This design was run with a modified .lib file in place of the original IHP SG13G2 PDK's. Gate delays, capacitances and power were changed (see the excerpt below), so these are not the results of the original IHP SG13G2. The PDK's .lef, .gds and wire RC files are unchanged.

File: src/rtl/pix_stream_tx.sv
// Pixel-stream transmitter: unpacks multi-pixel words into one pixel per cycle on a
// valid/ready stream and tags each pixel with raster position flags (sof/eol/eof).
module pix_stream_tx #(
  parameter int PIXEL_WIDTH     = 8,
  parameter int PIXELS_PER_WORD = 4,
  parameter int IMG_WIDTH       = 854,
  parameter int IMG_HEIGHT      = 480
) (
  input  logic                                   clk,
  input  logic                                   rst,
  input  logic                                   w_valid,
  output logic                                   w_ready,
  input  logic [PIXEL_WIDTH*PIXELS_PER_WORD-1:0] w_data,
  output logic                                   p_valid,
  input  logic                                   p_ready,
  output logic [PIXEL_WIDTH-1:0]                 pixel,
  output logic                                   p_sof,
  output logic                                   p_eol,
  output logic                                   p_eof,
  output logic                                   frame_done
);

  localparam int LW = (PIXELS_PER_WORD > 1) ? $clog2(PIXELS_PER_WORD) : 1;
  localparam int CW = (IMG_WIDTH  > 1) ? $clog2(IMG_WIDTH)  : 1;
  localparam int RW = (IMG_HEIGHT > 1) ? $clog2(IMG_HEIGHT) : 1;

  localparam logic [0:0] EMPTY = 1'b0;
  localparam logic [0:0] SEND  = 1'b1;

  logic [0:0]                                  state;
  logic [PIXELS_PER_WORD-1:0][PIXEL_WIDTH-1:0] word;
  logic [LW-1:0]                               lane;
  logic [CW-1:0]                               col;
  logic [RW-1:0]                               row;

  logic col_last, row_last, lane_last, px_hs, take_word, w_hs;

  assign p_valid  = (state == SEND);
  assign pixel    = word[lane];
  assign col_last = (col == CW'(IMG_WIDTH - 1));
  assign row_last = (row == RW'(IMG_HEIGHT - 1));

  assign p_sof = p_valid && (row == '0) && (col == '0);
  assign p_eol = p_valid && col_last;
  assign p_eof = p_eol && row_last;

  // The eof pixel ends the word early so the next frame starts on a fresh lane 0.
  assign lane_last = (lane == LW'(PIXELS_PER_WORD - 1)) || (col_last && row_last);
  assign px_hs     = p_valid && p_ready;
  assign take_word = (state == EMPTY) || (px_hs && lane_last);
  assign w_ready   = rst && take_word;
  assign w_hs      = w_valid && take_word;

  always_ff @(posedge clk or negedge rst) begin
    if (!rst) begin
      state      <= EMPTY;
      word       <= '0;
      lane       <= '0;
      col        <= '0;
      row        <= '0;
      frame_done <= 1'b0;
    end else begin
      frame_done <= px_hs && p_eof;
      if (px_hs) begin
        lane <= lane_last ? '0 : lane + LW'(1);
        if (col_last) begin
          col <= '0;
          row <= row_last ? '0 : row + RW'(1);
        end else begin
          col <= col + CW'(1);
        end
      end
      if (w_hs) begin
        word  <= w_data;
        lane  <= '0;
        state <= SEND;
      end else if (px_hs && lane_last) begin
        state <= EMPTY;
      end
    end
  end

endmodule

File: config.mk
export PLATFORM = ihp-sg13g2
export DESIGN_NAME = pix_stream_tx
export DESIGN_NICKNAME = d
export VERILOG_FILES = /design/src/rtl/pix_stream_tx.sv
export SDC_FILE = /design/constraint.sdc
export NUM_CORES = 1
export LEC_CHECK = 0
export ABC_CLOCK_PERIOD_IN_PS = 2300
export BUFFER_PORTS_ARGS = -buffer_cell sg13g2_buf_2
export CORE_AREA = 20 20 131 134
export DETAILED_ROUTE_END_ITERATION = 6
export DIE_AREA = 0 0 151 154
export GPL_TIMING_DRIVEN = 0
export HOLD_SLACK_MARGIN = 0.15
export LIB_FILES = /design/modified/sg13g2_stdcell_typ_1p20V_25C.lib
export PLACE_DENSITY = 0.63
export SLEW_MARGIN = 0
export SYNTH_ARGS = -nofsm -noshare
export SYNTH_HDL_FRONTEND = slang
export SYNTH_SLANG_ARGS = --single-unit
File: constraint.sdc
create_clock -name clk -period 2.3 [get_ports clk]
set_input_delay 0.345 -clock clk [delete_from_list [all_inputs] [get_ports clk]]
set_output_delay 0.345 -clock clk [all_outputs]
set_load 0.02 [all_outputs]
File: ihp-sg13g2_excerpts/config.mk
# From ihp-sg13g2/config.mk (excerpt)
# A value set with ?= is a default, which the design's own settings replace.
export DONT_USE_CELLS += \
sg13g2_lgcp_1 \
sg13g2_sighold \
sg13g2_slgcp_1 \
sg13g2_dfrbp_2
export IO_PLACER_V ?= Metal2
export IO_PLACER_H ?= Metal3
export MIN_ROUTING_LAYER    ?= Metal2
export MAX_ROUTING_LAYER    ?= Metal5
File: ihp-sg13g2_excerpts/tech.lef
# From ihp-sg13g2/lef/sg13g2_tech.lef (excerpt)
LAYER Metal2
  TYPE ROUTING ;
  DIRECTION VERTICAL ;
  PITCH 0.48 ;
  WIDTH 0.20 ;
END Metal2
LAYER Metal3
  TYPE ROUTING ;
  DIRECTION HORIZONTAL ;
  PITCH 0.42 ;
  WIDTH 0.20 ;
END Metal3
LAYER Metal4
  TYPE ROUTING ;
  DIRECTION VERTICAL ;
  PITCH 0.48 ;
  WIDTH 0.20 ;
END Metal4
LAYER Metal5
  TYPE ROUTING ;
  DIRECTION HORIZONTAL ;
  PITCH 0.42 ;
  WIDTH 0.20 ;
END Metal5
# From ihp-sg13g2/lef/sg13g2_stdcell.lef (excerpt)
SITE CoreSite
  CLASS CORE ;
  SIZE 0.48 BY 3.78 ;
END CoreSite
File: ihp-sg13g2_excerpts/setRC.tcl
# From ihp-sg13g2/setRC.tcl (excerpt)
# Resistance in kohm and capacitance in pF, per um of wire. Final timing uses extracted values instead.
set_layer_rc -layer Metal2 -resistance 2.53519E-03 -capacitance 1.69121E-04
set_layer_rc -layer Metal3 -resistance 1.54329E-03 -capacitance 1.82832E-04
set_layer_rc -layer Metal4 -resistance 6.31424E-04 -capacitance 1.66454E-04
set_layer_rc -layer Metal5 -resistance 6.84051E-04 -capacitance 8.57431E-05
set_wire_rc -signal -resistance 2.07259E-03 -capacitance 1.73072E-04
set_wire_rc -clock -resistance 2.48603E-03 -capacitance 1.44812E-04
File: ihp-sg13g2_excerpts/modified/cells.lib
/* Modified .lib (not the original IHP SG13G2 values) */
/* An excerpt, not the whole library; the values are the modified ones that the flow read. It holds,
   for a selection of cell families, the type with the most total area after synthesis of run 1.
   Some cells of the worst setup path after layout of run 1 are included. Some of that path's arcs
   have their delay table, with only the index points near the path's slews and loads. Where several
   tables fit an arc's edges, the slowest sets its delay; tables that set no delay on this path are
   left out. Further tables are examples, with their first few index points only. Other cells,
   attributes and tables are omitted. */
/* /design/modified/sg13g2_stdcell_typ_1p20V_25C.lib (modified) */
library (sg13g2_stdcell_typ_1p20V_25C) {
  delay_model : table_lookup;
  capacitive_load_unit (1,pf);
  leakage_power_unit : "1pW";
  time_unit : "1ns";
  voltage_unit : "1V";
  nom_voltage : 1.2;
  power_lut_template (POWER_7x7ds1) {
    variable_1 : input_transition_time;
    variable_2 : total_output_net_capacitance;
  }
  lu_table_template (TIMING_DELAY_7x7ds1) {
    variable_1 : input_net_transition;
    variable_2 : total_output_net_capacitance;
  }
  power_lut_template (passive_POWER_7x1ds1) {
    variable_1 : input_transition_time;
  }
  cell (sg13g2_a21o_2) {
    area : 14.5152;
    pin (X) {
      direction : "output";
      function : "((A1*A2)+B1)";
      max_capacitance : 0.6;
      timing () {
        related_pin : "A2";
        timing_sense : positive_unate;
        timing_type : combinational;
        when : "!B1";
        cell_rise (TIMING_DELAY_7x7ds1) {
          index_1 ("0.0186, 0.0966");
          index_2 ("0.001, 0.0468, 0.078");
          values ( \
            "0.114395, 0.212618, 0.268667", \
            "0.157678, 0.256662, 0.312717" \
          );
        }
      }
    }
    pin (A1) {
      direction : "input";
      capacitance : 0.00327556;
    }
    pin (A2) {
      direction : "input";
      capacitance : 0.00326839;
    }
    pin (B1) {
      direction : "input";
      capacitance : 0.00310584;
    }
  }
  cell (sg13g2_a21oi_1) {
    area : 9.072;
    cell_leakage_power : 145.386;
    pin (Y) {
      direction : "output";
      function : "!((A1*A2)+B1)";
      max_capacitance : 0.3;
    }
    pin (A1) {
      direction : "input";
      capacitance : 0.00340573;
    }
    pin (A2) {
      direction : "input";
      capacitance : 0.00344592;
    }
    pin (B1) {
      direction : "input";
      capacitance : 0.00325247;
    }
  }
  cell (sg13g2_and2_1) {
    area : 9.072;
    cell_leakage_power : 129.353;
    pin (X) {
      direction : "output";
      function : "(A*B)";
      max_capacitance : 0.3;
      timing () {
        related_pin : "A";
        timing_sense : positive_unate;
        timing_type : combinational;
        cell_rise (TIMING_DELAY_7x7ds1) {
          index_1 ("0.0186, 0.0966, 0.174");
          index_2 ("0.001, 0.0234");
          values ( \
            "0.100772, 0.205325", \
            "0.149701, 0.255732", \
            "0.181809, 0.289096" \
          );
        }
      }
    }
    pin (A) {
      direction : "input";
      capacitance : 0.00386469;
    }
    pin (B) {
      direction : "input";
      capacitance : 0.0038549;
    }
  }
  cell (sg13g2_buf_16) {
    area : 45.36;
    cell_leakage_power : 1371.54;
    pin (X) {
      direction : "output";
      function : "A";
      max_capacitance : 4.8;
      timing () {
        related_pin : "A";
        timing_sense : positive_unate;
        timing_type : combinational;
        cell_rise (TIMING_DELAY_7x7ds1) {
          index_1 ("0.0186, 0.0966");
          index_2 ("0.001, 0.3744, 0.624");
          values ( \
            "0.102424, 0.237794, 0.318425", \
            "0.171306, 0.30886, 0.389322" \
          );
        }
      }
    }
    pin (A) {
      direction : "input";
      capacitance : 0.0206304;
    }
  }
  cell (sg13g2_dfrbpq_1) {
    area : 48.9888;
    cell_leakage_power : 459.464;
    pin (Q) {
      direction : "output";
      function : "IQ";
      max_capacitance : 0.3;
    }
    pin (CLK) {
      direction : "input";
      capacitance : 0.00293586;
      internal_power () {
        rise_power (passive_POWER_7x1ds1) {
          index_1 ("0.0186, 0.0966, 0.174");
          values ( \
            "0.0115991, 0.0111935, 0.0112212" \
          );
        }
      }
    }
    pin (D) {
      direction : "input";
      capacitance : 0.0015048;
    }
    pin (RESET_B) {
      direction : "input";
      capacitance : 0.00539186;
    }
    ff (IQ,IQN) {
      clear : "RESET_B'";
      clocked_on : "CLK";
      next_state : "D";
    }
  }
  cell (sg13g2_dfrbpq_2) {
    area : 50.8032;
    pin (Q) {
      direction : "output";
      function : "IQ";
      max_capacitance : 0.6;
      timing () {
        related_pin : "CLK";
        timing_sense : non_unate;
        timing_type : rising_edge;
        cell_fall (TIMING_DELAY_7x7ds1) {
          index_1 ("0.0966, 0.174");
          index_2 ("0.001, 0.0468");
          values ( \
            "0.376046, 0.49068", \
            "0.422626, 0.537251" \
          );
        }
      }
    }
    pin (CLK) {
      direction : "input";
      capacitance : 0.0029458;
    }
    pin (D) {
      direction : "input";
      capacitance : 0.00150868;
    }
    pin (RESET_B) {
      direction : "input";
      capacitance : 0.00543856;
    }
    ff (IQ,IQN) {
      clear : "RESET_B'";
      clocked_on : "CLK";
      next_state : "D";
    }
  }
  cell (sg13g2_inv_1) {
    area : 5.4432;
    cell_leakage_power : 72.4537;
    pin (Y) {
      direction : "output";
      function : "!(A)";
      max_capacitance : 0.3;
      timing () {
        related_pin : "A";
        timing_sense : negative_unate;
        timing_type : combinational;
        cell_rise (TIMING_DELAY_7x7ds1) {
          index_1 ("0.0186, 0.0966");
          index_2 ("0.001, 0.0234, 0.039");
          values ( \
            "0.0217986, 0.0899907, 0.135825", \
            "0.0422234, 0.135022, 0.182683" \
          );
        }
      }
    }
    pin (A) {
      direction : "input";
      capacitance : 0.00410045;
    }
  }
  cell (sg13g2_mux2_1) {
    area : 18.144;
    cell_leakage_power : 177.364;
    pin (X) {
      direction : "output";
      function : "(!S*A0)+(S*A1)";
      max_capacitance : 0.3;
      timing () {
        related_pin : "S";
        timing_sense : negative_unate;
        timing_type : combinational;
        when : "(A0 * !A1)";
        cell_fall (TIMING_DELAY_7x7ds1) {
          index_1 ("0.0186, 0.0966, 0.174");
          index_2 ("0.001, 0.0234");
          values ( \
            "0.156626, 0.231293", \
            "0.194351, 0.268937", \
            "0.218391, 0.292843" \
          );
        }
      }
      internal_power () {
        related_pin : "S";
        rise_power (POWER_7x7ds1) {
          index_1 ("0.0186, 0.0966");
          index_2 ("0.001, 0.0234");
          values ( \
            "0.0118906, 0.0123892", \
            "0.0117709, 0.0122442" \
          );
        }
      }
    }
    pin (A0) {
      direction : "input";
      capacitance : 0.00308641;
    }
    pin (A1) {
      direction : "input";
      capacitance : 0.00320192;
    }
    pin (S) {
      direction : "input";
      capacitance : 0.00560584;
    }
  }
  cell (sg13g2_nand3_1) {
    area : 9.072;
    cell_leakage_power : 107.237;
    pin (Y) {
      direction : "output";
      function : "!(A*B*C)";
      max_capacitance : 0.3;
      timing () {
        related_pin : "A";
        timing_sense : negative_unate;
        timing_type : combinational;
        cell_rise (TIMING_DELAY_7x7ds1) {
          index_1 ("0.0186, 0.0966");
          index_2 ("0.001, 0.0234, 0.039");
          values ( \
            "0.0279243, 0.097432, 0.144562", \
            "0.0537307, 0.144281, 0.192927" \
          );
        }
      }
    }
    pin (A) {
      direction : "input";
      capacitance : 0.00316775;
    }
    pin (B) {
      direction : "input";
      capacitance : 0.00331044;
    }
    pin (C) {
      direction : "input";
      capacitance : 0.00327709;
    }
  }
  cell (sg13g2_nor2_1) {
    area : 7.2576;
    cell_leakage_power : 63.0219;
    pin (Y) {
      direction : "output";
      function : "!(A+B)";
      max_capacitance : 0.3;
    }
    pin (A) {
      direction : "input";
      capacitance : 0.00307109;
    }
    pin (B) {
      direction : "input";
      capacitance : 0.00294825;
    }
  }
  cell (sg13g2_nor3_2) {
    area : 16.3296;
    pin (Y) {
      direction : "output";
      function : "!(A+B+C)";
      max_capacitance : 0.6;
      timing () {
        related_pin : "A";
        timing_sense : negative_unate;
        timing_type : combinational;
        cell_rise (TIMING_DELAY_7x7ds1) {
          index_1 ("0.0966, 0.174");
          index_2 ("0.001, 0.0468");
          values ( \
            "0.187883, 0.597705", \
            "0.217355, 0.640744" \
          );
        }
      }
    }
    pin (A) {
      direction : "input";
      capacitance : 0.00581729;
    }
    pin (B) {
      direction : "input";
      capacitance : 0.00580932;
    }
    pin (C) {
      direction : "input";
      capacitance : 0.00562757;
    }
  }
  cell (sg13g2_o21ai_1) {
    area : 9.072;
    cell_leakage_power : 141.837;
    pin (Y) {
      direction : "output";
      function : "!((A1+A2)*B1)";
      max_capacitance : 0.3;
      timing () {
        related_pin : "A1";
        timing_sense : negative_unate;
        timing_type : combinational;
        cell_rise (TIMING_DELAY_7x7ds1) {
          index_1 ("0.0186, 0.0966, 0.174");
          index_2 ("0.001, 0.0234");
          values ( \
            "0.0875624, 0.292951", \
            "0.124906, 0.335402", \
            "0.149188, 0.371732" \
          );
        }
      }
    }
    pin (A1) {
      direction : "input";
      capacitance : 0.00445045;
    }
    pin (A2) {
      direction : "input";
      capacitance : 0.00440959;
    }
    pin (B1) {
      direction : "input";
      capacitance : 0.00423671;
    }
  }
  cell (sg13g2_or4_1) {
    area : 14.5152;
    cell_leakage_power : 166.306;
    pin (X) {
      direction : "output";
      function : "(A+B+C+D)";
      max_capacitance : 0.3;
      timing () {
        related_pin : "B";
        timing_sense : positive_unate;
        timing_type : combinational;
        cell_fall (TIMING_DELAY_7x7ds1) {
          index_1 ("0.0186, 0.0966");
          index_2 ("0.001, 0.0234");
          values ( \
            "0.348144, 0.515055", \
            "0.399074, 0.566287" \
          );
        }
      }
    }
    pin (A) {
      direction : "input";
      capacitance : 0.00320893;
    }
    pin (B) {
      direction : "input";
      capacitance : 0.00309647;
    }
    pin (C) {
      direction : "input";
      capacitance : 0.00305584;
    }
    pin (D) {
      direction : "input";
      capacitance : 0.00295404;
    }
  }
  cell (sg13g2_xnor2_1) {
    area : 14.5152;
    cell_leakage_power : 268.778;
    pin (Y) {
      direction : "output";
      function : "!(A^B)";
      max_capacitance : 0.3;
      timing () {
        related_pin : "A";
        timing_sense : non_unate;
        timing_type : combinational;
        cell_rise (TIMING_DELAY_7x7ds1) {
          index_1 ("0.0186, 0.0966");
          index_2 ("0.001, 0.0234, 0.039");
          values ( \
            "0.0946492, 0.324362, 0.480844", \
            "0.142572, 0.380334, 0.537449" \
          );
        }
      }
      internal_power () {
        related_pin : "B";
        rise_power (POWER_7x7ds1) {
          index_1 ("0.0186, 0.0966, 0.174");
          index_2 ("0.001, 0.0234");
          values ( \
            "0.0158298, 0.015764", \
            "0.0151588, 0.0154725", \
            "0.0151699, 0.0155002" \
          );
        }
      }
    }
    pin (A) {
      direction : "input";
      capacitance : 0.00860134;
    }
    pin (B) {
      direction : "input";
      capacitance : 0.00778511;
    }
  }
}
Results with the modified .lib:
== Cells and area after synthesis of run 1, for the excerpt's cell types ==
{| class="wikitable"
|+ Instances and area
! cell type !! number !! area of all instances (µm²)
|-
| dfrbpq_1 || 55 || 2694.4
|-
| mux2_1 || 33 || 598.8
|-
| xnor2_1 || 10 || 145.2
|-
| buf_16 || 3 || 136.1
|-
| nand3_1 || 9 || 81.6
|-
| o21ai_1 || 8 || 72.6
|-
| nor2_1 || 9 || 65.3
|-
| and2_1 || 6 || 54.4
|-
| a21oi_1 || 5 || 45.4
|-
| inv_1 || 4 || 21.8
|-
| nor3_2 || 1 || 16.3
|-
| a21o_2 || 1 || 14.5
|-
| or4_1 || 1 || 14.5
|-
| other types (16) || 54 || 800.1
|-
| all cells || 199 || 4760.9
|}

== Worst setup path after layout of run 1, arc by arc ==
With extracted wires. A load is pins plus wire; the timer also models wire resistance, so a delay can differ from the table's value at that load.

* Path kind: flip-flop to flip-flop
* Launch clock arrival: 0.5028 ns

{| class="wikitable"
|+ Arc by arc
! cell type !! pins !! edges !! wire delay to the input (ns) !! input slew (ns) !! fanout !! load capacitance (pF) !! cell delay (ns) !! arrival at the output (ns)
|-
| dfrbpq_2 || CLK to Q || rise to fall || 0.0000 || 0.1035 || 2 || 0.0123 || 0.4085 || 0.9112
|-
| or4_1 || B to X || fall to fall || 0.0002 || 0.0593 || 3 || 0.0138 || 0.4701 || 1.3816
|-
| nor3_2 || A to Y || fall to rise || 0.0001 || 0.1466 || 4 || 0.0252 || 0.4283 || 1.8100
|-
| buf_2 || A to X || rise to rise || 0.0003 || 0.4015 || 2 || 0.0103 || 0.3295 || 2.1398
|-
| and2_1 || A to X || rise to rise || 0.0001 || 0.0862 || 1 || 0.0073 || 0.1729 || 2.3128
|-
| a21o_2 || A2 to X || rise to rise || 0.0001 || 0.0658 || 1 || 0.0234 || 0.1887 || 2.5016
|-
| buf_16 || A to X || rise to rise || 0.0003 || 0.0802 || 5 || 0.0727 || 0.1829 || 2.6848
|-
| buf_16 || A to X || rise to rise || 0.0008 || 0.0610 || 3 || 0.0494 || 0.1575 || 2.8431
|-
| buf_16 || A to X || rise to rise || 0.0003 || 0.0503 || 8 || 0.0756 || 0.1574 || 3.0008
|-
| mux2_1 || S to X || rise to fall || 0.0008 || 0.0600 || 1 || 0.0052 || 0.1906 || 3.1921
|}

* Arrival: 3.1922 ns
* Data required time: 2.6110 ns
* Path slack: -0.5812 ns

Results with the modified .lib:
==> results of run 1 <==
cell usage after synthesis (all sizes together):
master / n
nand4: 4
inv: 4
or2: 1
nand3b: 1
dfrbpq: 55
or4: 1
o21ai: 8
a21oi: 5
nand2: 11
a21o: 1
mux4: 8
mux2: 33
and2: 6
and4: 3
nor4: 6
nand2b: 2
buf: 8
xor2: 5
nand3: 9
nor2b: 5
nor2: 9
a22oi: 1
xnor2: 10
nor3: 3
area by class of cell:
class                           count  area (sq um)
Buffer                              7           223
Clock buffer                       16           183
Fill cell                         641          5540
Inverter                            4          21.8
Multi-Input combinational cell    132          1910
Sequential cell                    55          2720
Timing Repair Buffer              123          1510
worst paths after layout:
path                                             end  cells past startpoint
worst max-delay path             word[4]$_DFFE_PN0P_                      9
worst min-delay path             lane[0]$_DFFE_PN0P_                      4
worst max register to register   word[4]$_DFFE_PN0P_                      9
worst min register to register  word[21]$_DFFE_PN0P_                      1
max in group asynchronous        word[8]$_DFFE_PN0P_                      4
min in group asynchronous        lane[0]$_DFFE_PN0P_                      2
timing repair:
action,4_1_cts,5_1_grt
resized for setup,44,10
setup endpoints to repair,56,60
pin swaps,11,6
endpoints found under the hold margin,33,0
setup buffers,15,9
hold buffers,33,0
sequential cells by signal, summed over array words and instances, names as in the netlist:
name,count
word,32
col,10
row,9
lane,2
frame_done,1
p_valid,1
metrics by stage:
stage | hold slack (ns) | setup WS [ns] | util
after floorplan | 0.494 | -0.0394 | -
after global placement | 0.513 | -0.242 | 0.432
after detailed placement | 0.513 | -0.851 | 0.443
after CTS | 0.217 | -0.453 | 0.532
after global routing | 0.201 | -0.679 | 0.542
final | 0.261 | -0.581 | 0.542
cells by family (layout without fill, tap and decap cells):
kind of cell,Yosys count,count (layout),synth area share
AOI/OAI and AO/OA,15,15,0.0301
xor gates and xnor gates,15,15,0.0457
buffers and inverters,12,150,0.0446
DFF,55,55,0.566
muxes,41,41,0.190
and+or+nand+nor,61,61,0.124
worst reg2reg max path, stage by stage, from the launching register on:
cell,delay [ns]
dfrbpq_2,0.41
or4_1,0.47
nor3_2,0.43
buf_2,0.33
and2_1,0.17
a21o_2,0.19
buf_16,0.18
buf_16,0.16
buf_16,0.16
mux2_1,0.19
cell usage in the layout, fill, tap and decap left out, drive strengths merged, types with 2 or more instances in the layout:
master / instances
buf: 113
nand2: 11
nand2b: 2
xnor2: 10
nor2b: 5
mux2: 33
o21ai: 8
mux4: 8
nand4: 4
a21oi: 5
nor3: 3
nand3: 9
and4: 3
and2: 6
nor2: 9
dfrbpq: 55
xor2: 5
dlygate4sd3: 33
nor4: 6
inv: 4
routing by layer:
metal	global-route usage	vias up	share of wire
Metal5	0	-	0
Metal4	0	0	0.0081
Metal3	0.0939	17	0.45
Metal2	0.137	881	0.54
Metal1	-	1050	-
power by group through the flow:
stage / clock (W) / sequential (W) / combinational (W)
finish: 0.000480 / 0.00201 / 0.00134
global route: 0.000534 / 0.00203 / 0.00141
CTS: 0.000496 / 0.00202 / 0.00130
detailed placement: 0 / 0.00204 / 0.00114
global placement: 0 / 0.00204 / 0.00110
floorplan: 0 / 0.00199 / 0.000847
==> impl_metrics.py, run 1 <==
metrics = {
    "outcome": {
        "status": "complete, but fails checks",
        "violations": "negative setup slack",
    },
    "pwr": {
        "comb_power_share": 0.350,
        "pwr-share-seq": 0.525,
        "switching_share": 0.212,
        "vdd_ir_drop_max_v": 0.00387,
        "power.leakage_nw": 515,
        "p_int_w": 0.00301,
        "clkPwrFrac": 0.126,
        "p_switching_w": 0.000811,
        "power_density_nw_per_um2": 583,
        "finalPower_w": 0.00382,
    },
    "worst_setup_path": {
        "path_class": "reg -> reg",
        "cp_num_buf_inv": 4,
        "required_ns": 2.61,
        "cpMostUsedCell": "buf_16",
        "crit_path_end_kind": "flip-flop",
        "crit_family": "simple AND/OR/NAND/NOR gates",
        "r2r_setup_slack_ns": -0.58,
        "cp-startpoint": "col[7]$_DFFE_PN0P_",
        "worstPathArrival_ns": 3.19,
        "worstPathMaxFanout": 8,
        "worst_path_max_delay_cell": "or4_1",
        "path_cells": "or4_1, nor3_2, buf_2, and2_1, a21o_2, buf_16, buf_16, buf_16, mux2_1",
        "r2r-start": "col[7]$_DFFE_PN0P_",
        "cpPeakStageDelay_ns": 0.47,
        "crit_path_start_kind": "flip-flop",
    },
    "global_route": {
        "first_global_vias": 2069,
        "grt_overflow_total": 0,
        "grt_max_degree": 9,
        "grt_first_pass_wirelength_um": 14300,
        "grt_usage": 0.0568,
        "antenna_found_initial": 0,
    },
    "route": {
        "post-route-drc-count": 0,
        "ant_nets": 0,
        "vias_per_cell": 5.78,
        "drt_iter0_markers": 92,
        "drt-total-wl_um": 9490,
        "wl_metal4_um": 77,
        "routedWlPerCell_um": 28.2,
        "wl_metal3_um": 4270,
        "drt-metal2-wl_um": 5150,
        "drt-pass1-iter-count": 4,
        "vias": 1948,
    },
    "place": {
        "place_congestion": 0.526,
        "io_buffers": 49,
        "place_area_sq_um": 5360,
        "dp.cells": 266,
        "dp_hpwl_um": 6670,
    },
    "die": {
        "start_util": 0.393,
        "num_rows": 29,
        "taps": 0,
        "die_y_um": 154,
        "fp.dieArea_sq_um": 23300,
        "io_pins": 50,
        "core-area_sq_um": 12100,
        "die_w_um": 151,
    },
    "yosys": {
        "netlist_area_sq_um": 4760,
        "ys_ff_latch": 55,
        "yosys.area.top_type_share": 0.566,
        "syn_area_per_cell_sq_um": 23.9,
        "synthCells": 199,
        "yosysWarnings": 1,
        "synthDistinctLibCells": 29,
        "synth_nets": 235,
        "synth_area_leaders": "dfrbpq_1 (57%), mux2_1 (13%), mux4_1 (6.4%)",
        "ys_seq_area_frac": 0.566,
        "synth.largest_area_cell": "dfrbpq_1",
    },
    "clock_network": {
        "clkSinkCount": 55,
        "clk_pin_slew_ns": 0.11,
        "htreeDepth": 3,
        "cts_buffers": 9,
        "cts_tree": "done",
        "clk_latency_ns": 0.51,
        "cts_buffer_depth": 2,
        "cts_root_buf": "buf_4",
    },
    "cells_and_area": {
        "finalNonFillerCells": 337,
        "final_cell_area_sq_um": 6560,
        "insertedDiodeCount": 0,
        "nets": 368,
        "area_growth_pct": 37.8,
        "drive_above_1_share": 0.320,
    },
    "sta": {
        "slew_viol_final": 0,
        "relSlewSlack": 0.812,
        "fmax_mhz": 347,
        "rsz0062_at_grt": "true",
        "finalHoldViolCount": 0,
        "setup_tns_ns": -19.22,
        "period_share": 1.25,
        "worst-slew-pin-transition_ns": 0.472,
        "period_minus_slack_ns": 2.88,
        "timing.final.ws_setup_ns": -0.581,
        "drv_fanout": 0,
        "setup-violations-final": 47,
        "skew_ns": 0.0121,
    },
    "worst_hold_path": {
        "hp-start": "p_ready",
        "hold_path.class": "in -> reg",
    },
    "run": {
        "drv_cap": 0,
    },
}
Note: power is estimated with default switching activity, not from simulation.
==> run 2, diff against run 1 <==
--- a/config.mk
+++ b/config.mk
@@ -7,6 +7,7 @@
 export LEC_CHECK = 0
 export ABC_CLOCK_PERIOD_IN_PS = 2300
 export BUFFER_PORTS_ARGS = -buffer_cell sg13g2_buf_2
+export CAP_MARGIN = 20
 export CORE_AREA = 20 20 131 134
 export DETAILED_ROUTE_END_ITERATION = 6
 export DIE_AREA = 0 0 151 154
@@ -14,7 +15,9 @@
 export HOLD_SLACK_MARGIN = 0.15
 export LIB_FILES = /design/modified/sg13g2_stdcell_typ_1p20V_25C.lib
 export PLACE_DENSITY = 0.63
+export SKIP_LAST_GASP = 1
 export SLEW_MARGIN = 0
 export SYNTH_ARGS = -nofsm -noshare
 export SYNTH_HDL_FRONTEND = slang
 export SYNTH_SLANG_ARGS = --single-unit
+export TNS_END_PERCENT = 20
Results with the modified .lib:
==> impl_metrics.py, run 2 (synthesis gave the netlist of run 1 again) <==
metrics = {
    "cells_and_area": {
        "largest_register": "word",
        "nets": 358,
        "drive_above_1_share": 0.275,
        "layout_commonest_cell": "buf_2",
        "final_cell_mix": "buf_2 (54), dfrbpq_1 (44), mux2_1 (33), dlygate4sd3_1 (33), buf_1 (29)",
        "area_growth_pct": 33.9,
        "multi_input_area_sq_um": 1860,
        "largest_register_ff_count": 32,
        "fillers": 655,
        "reg_top3": "word x32, col x10, row x9",
        "seqCellArea_sq_um": 2710,
        "insertedDiodeCount": 0,
    },
    "die": {
        "start_util": 0.393,
        "die_y_um": 154,
        "fp.dieArea_sq_um": 23300,
        "taps": 0,
        "io_pins": 50,
        "die_w_um": 151,
        "core-area_sq_um": 12100,
        "num_rows": 29,
    },
    "route": {
        "vias_per_cell": 5.66,
        "drt-pass1-iter-count": 4,
        "drt-metal2-wl_um": 4940,
        "wl_metal3_um": 4010,
        "vias": 1851,
        "wl_metal4_um": 29,
        "drt_iter0_markers": 83,
        "post-route-drc-count": 0,
        "ant_nets": 0,
        "drt-total-wl_um": 8980,
        "routedWlPerCell_um": 27.5,
    },
    "pwr": {
        "p_int_w": 0.00299,
        "power.leakage_nw": 527,
        "switching_share": 0.206,
        "power_density_nw_per_um2": 590,
        "clkPwrFrac": 0.125,
        "p_switching_w": 0.000776,
        "comb_power_share": 0.344,
        "vdd_ir_drop_max_v": 0.00524,
        "pwr-share-seq": 0.531,
    },
    "sta": {
        "relSlewSlack": 0.808,
        "rsz0062_at_grt": "true",
        "setup_tns_ns": -12.52,
        "skew_ns": 0.0147,
        "drv_fanout": 0,
        "setup-violations-final": 50,
        "period_minus_slack_ns": 2.77,
        "finalHoldViolCount": 0,
        "slew_viol_final": 0,
        "worst-slew-pin-transition_ns": 0.480,
        "period_share": 1.20,
        "fmax_mhz": 361,
        "timing.final.ws_setup_ns": -0.468,
    },
    "worst_setup_path": {
        "worstPathMaxFanout": 5,
        "crit_path_end_kind": "primary output",
        "worstPathArrival_ns": 2.42,
        "crit_path_start_kind": "flip-flop",
        "path_class": "reg -> out",
        "required_ns": 1.96,
    },
    "clock_network": {
        "clk_pin_slew_ns": 0.10,
        "cts_tree": "done",
        "htreeDepth": 3,
        "cts_root_buf": "buf_4",
        "clkSinkCount": 55,
        "cts_buffer_depth": 2,
        "clk_latency_ns": 0.49,
        "cts_buffers": 9,
    },
    "place": {
        "place_congestion": 0.519,
        "preCtsSetupSlack_ns": -0.843,
        "io_buffers": 49,
        "dp_hpwl_um": 6510,
    },
    "global_route": {
        "first_global_vias": 2057,
        "grt_overflow_total": 0,
        "grt_first_pass_wirelength_um": 14000,
        "grt_max_degree": 9,
        "grt_usage": 0.0552,
        "antenna_found_initial": 0,
    },
    "outcome": {
        "violations": "negative setup slack",
        "status": "complete, but fails checks",
    },
    "worst_hold_path": {
        "hold_path.class": "in -> reg",
    },
    "run": {
        "drv_cap": 0,
    },
}
## run 2: changes by cell type in the layout (fill, tap and decap cells not counted), moves of 3 or more
cell,before,now
dfrbpq_2,14,11
nor2_1,5,8
nor2_2,4,1
dfrbpq_1,41,44
buf_8,7,4
buf_1,34,29
nand2_1,8,11
nand2_2,3,0
## run 2: through the flow
stage	power, W	instance area, sq um	utilization	hold WS [ns]	std cells
after floorplan	0.00284	4790	-	0.494	199
after global routing	0.00393	6380	0.527	0.355	327
after detailed placement	0.00317	5370	0.444	0.503	267
after CTS	0.00373	6260	0.517	0.302	323
after global placement	0.00315	5230	0.432	0.511	248
final	0.00376	6380	0.527	0.337	327
## run 2: path summary, 6_finish.rpt
kind | startpoint | endpoint | slack [ns] | cells after the start
max reg2reg | col[1]$_DFFE_PN0P_ | row[3]$_DFFE_PN0P_ | -0.37 | 6
min in group asynchronous | rst | word[7]$_DFFE_PN0P_ | 0.45 | 2
min | p_ready | col[1]$_DFFE_PN0P_ | 0.34 | 4
max | col[1]$_DFFE_PN0P_ | w_ready | -0.47 | 6
max in group asynchronous | rst | word[25]$_DFFE_PN0P_ | 0.62 | 4
min reg2reg | row[5]$_DFFE_PN0P_ | row[5]$_DFFE_PN0P_ | 0.55 | 2
## run 2: routing by layer
metal | global-route usage | part of all wire | vias to the layer above
Metal1 | - | - | 1024
Metal2 | 0.131 | 0.55 | 821
Metal3 | 0.0931 | 0.45 | 6
Metal4 | 0 | 0.0032 | 0
Metal5 | 0 | 0 | -
## run 2: power groups by stage
stage | Clock [W] | Sequential, W | Combinational (W)
after floorplan | 0 | 0.00199 | 0.000846
after global routing | 0.000521 | 0.00203 | 0.00138
final | 0.000470 | 0.00200 | 0.00130
after global placement | 0 | 0.00204 | 0.00111
after detailed placement | 0 | 0.00204 | 0.00113
after CTS | 0.000485 | 0.00200 | 0.00124
## run 2: layout make-up
class / count / share of cell area
inverters: 4 / 0.00341
multi-input cells: 132 / 0.291
repair buffers: 113 / 0.222
flip-flops and latches: 55 / 0.426
plain buffers: 7 / 0.0290
clock buffers: 16 / 0.0287
## run 2: what timing repair did
action | CTS | global route
hold buffers | 33 | 0
pin swaps | 6 | 3
hold endpoints to repair | 33 | 0
endpoints found under the setup margin | 55 | 60
setup buffers | 8 | 4
resized for setup | 23 | 13
## run 2: worst max-delay path, stage by stage (launching register included)
cell      delay (ns)
dfrbpq_2        0.40
or4_1           0.51
nor3_2          0.38
nand3_1         0.15
nand3_1         0.11
and2_1          0.20
buf_8           0.19
==> run 3, diff against run 2 <==
--- a/config.mk
+++ b/config.mk
@@ -15,6 +15,7 @@
 export HOLD_SLACK_MARGIN = 0.15
 export LIB_FILES = /design/modified/sg13g2_stdcell_typ_1p20V_25C.lib
 export PLACE_DENSITY = 0.63
+export SETUP_SLACK_MARGIN = 0.05
 export SKIP_LAST_GASP = 1
 export SLEW_MARGIN = 0
 export SYNTH_ARGS = -nofsm -noshare
Results with the modified .lib:
==> impl_metrics.py, run 3 (synthesis gave the netlist of run 1 again) <==
metrics = {
    "outcome": {
        "status": "complete, but fails checks",
        "violations": "negative setup slack",
    },
    "sta": {
        "relSlewSlack": 0.809,
        "slew_viol_final": 0,
        "finalHoldViolCount": 0,
        "period_minus_slack_ns": 2.77,
        "drv_fanout": 0,
        "worst-slew-pin-transition_ns": 0.478,
        "fmax_mhz": 361,
        "skew_ns": 0.0143,
        "period_share": 1.20,
        "rsz0062_at_grt": "true",
        "setup-violations-final": 50,
        "timing.final.ws_setup_ns": -0.468,
    },
    "place": {
        "place_congestion": 0.519,
        "dp_hpwl_um": 6510,
        "dp.cells": 267,
        "preCtsSetupSlack_ns": -0.843,
        "io_buffers": 49,
    },
    "global_route": {
        "antenna_found_initial": 0,
        "grt_first_pass_wirelength_um": 14000,
        "grt_usage": 0.0550,
        "grt_overflow_total": 0,
        "first_global_vias": 2063,
        "grt_max_degree": 9,
    },
    "route": {
        "drt-total-wl_um": 8970,
        "routedWlPerCell_um": 27.3,
        "drt_iter0_markers": 91,
        "post-route-drc-count": 0,
        "ant_nets": 0,
        "wl_metal3_um": 4020,
        "vias": 1861,
        "vias_per_cell": 5.67,
        "drt-pass1-iter-count": 4,
        "wl_metal4_um": 41,
        "drt-metal2-wl_um": 4910,
        "routed.top_layer": "Metal4",
    },
    "die": {
        "io_pins": 50,
        "fp.dieArea_sq_um": 23300,
        "start_util": 0.393,
        "die_y_um": 154,
        "die_w_um": 151,
        "core-area_sq_um": 12100,
        "num_rows": 29,
        "taps": 0,
    },
    "cells_and_area": {
        "largest_register_ff_count": 32,
        "reg_top3": "word x32, col x10, row x9",
        "layout_commonest_cell": "buf_2",
        "nets": 359,
        "insertedDiodeCount": 0,
        "drive_above_1_share": 0.284,
        "fin_util": 0.530,
        "largest_register": "word",
        "final_cell_mix": "buf_2 (53), dfrbpq_1 (42), mux2_1 (33), dlygate4sd3_1 (33), buf_1 (29)",
        "area_growth_pct": 34.8,
        "finalNonFillerCells": 328,
    },
    "worst_setup_path": {
        "cp-startpoint": "col[1]$_DFFE_PN0P_",
        "path_cells": "or4_1, nor3_2, nand3_1, nand3_1, and2_1, buf_8",
        "r2r-start": "col[1]$_DFFE_PN0P_",
        "crit_path_start_kind": "flip-flop",
        "crit_end": "w_ready",
        "r2r_setup_slack_ns": -0.36,
        "required_ns": 1.96,
        "worstPathMaxFanout": 5,
        "cp_num_buf_inv": 1,
        "rr_worst_depth": 6,
        "timing.rr.end": "row[3]$_DFFE_PN0P_",
        "crit_family": "simple AND/OR/NAND/NOR gates",
        "cpMostUsedCell": "nand3_1",
        "path_class": "reg -> out",
        "crit_path_end_kind": "primary output",
        "cp.depth": 6,
        "worstPathArrival_ns": 2.42,
        "worst_path_max_delay_cell": "or4_1",
        "cpPeakStageDelay_ns": 0.51,
    },
    "clock_network": {
        "cts_buffer_depth": 2,
        "htreeDepth": 3,
        "cts_root_buf": "buf_4",
        "clk_pin_slew_ns": 0.10,
        "clkSinkCount": 55,
        "clk_latency_ns": 0.49,
        "cts_tree": "done",
        "cts_buffers": 9,
    },
    "worst_hold_path": {
        "hold_depth": 4,
        "hold_path.class": "in -> reg",
    },
    "pwr": {
        "power.leakage_nw": 525,
        "vdd_ir_drop_max_v": 0.00524,
        "finalPower_w": 0.00378,
        "power_density_nw_per_um2": 588,
    },
    "run": {
        "drv_cap": 0,
    },
}
==> run 3: cell count changes in the layout (fill, tap and decap cells not counted) <==
cell      before  now
buf_8          4    6
dfrbpq_1      44   42
dfrbpq_2      11   13
buf_2         54   53
==> run 3: layer usage <==
layer	track usage	up-vias
Metal4	0	0
Metal2	0.131	826
Metal3	0.0929	6
Metal1	-	1029
Metal5	0	-
==> run 3: worst min-delay path by stage <==
stage,from,to,slack (ns)
6_report,p_ready,col[1]$_DFFE_PN0P_,0.34
5_1_grt,p_ready,col[1]$_DFFE_PN0P_,0.36
4_1_cts,p_ready,col[1]$_DFFE_PN0P_,0.30
3_5_place_dp,row[5]$_DFFE_PN0P_,row[5]$_DFFE_PN0P_,0.50
3_3_place_gp,word[2]$_DFFE_PN0P_,word[2]$_DFFE_PN0P_,0.51
2_1_floorplan,word[10]$_DFFE_PN0P_,word[10]$_DFFE_PN0P_,0.49
==> run 3: final cells by class <==
cell class / instances / area, sq um
Timing Repair Buffer: 113 / 1400
Buffer: 8 / 232
Inverter: 4 / 21.8
Clock buffer: 16 / 183
Fill cell: 651 / 5680
Multi-Input combinational cell: 132 / 1860
Sequential cell: 55 / 2720
==> run 3: repair_timing <==
action / in CTS / in global routing
pin swaps: 6 / 4
gates resized for setup: 23 / 19
setup buffers: 7 / 5
hold buffers: 33 / 0
endpoints found under the hold margin: 33 / 0
setup endpoints to repair: 57 / 62
==> run 3: tightest hold or removal path, cell delays in order <==
cell and delay [ns]:
buf_2 0.12, nand3_1 0.07, xor2_1 0.14, nor2_1 0.09
==> run 3: metrics by stage <==
step | TNS [ns] | instance area (sq um) | hold WS (ns)
4_1_cts | -15.96 | 6260 | 0.302
6_report | -11.69 | 6420 | 0.337
2_1_floorplan | -1.19 | 4790 | 0.494
3_5_place_dp | -26.24 | 5370 | 0.503
3_3_place_gp | -9.14 | 5230 | 0.511
5_1_grt | -19.80 | 6420 | 0.355
==> run 3: where the power goes <==
part	internal, W	switching, W
Sequential	0.00184	0.000154
Combinational	0.000899	0.000407
Clock	0.000254	0.000217
Total	0.00300	0.000777
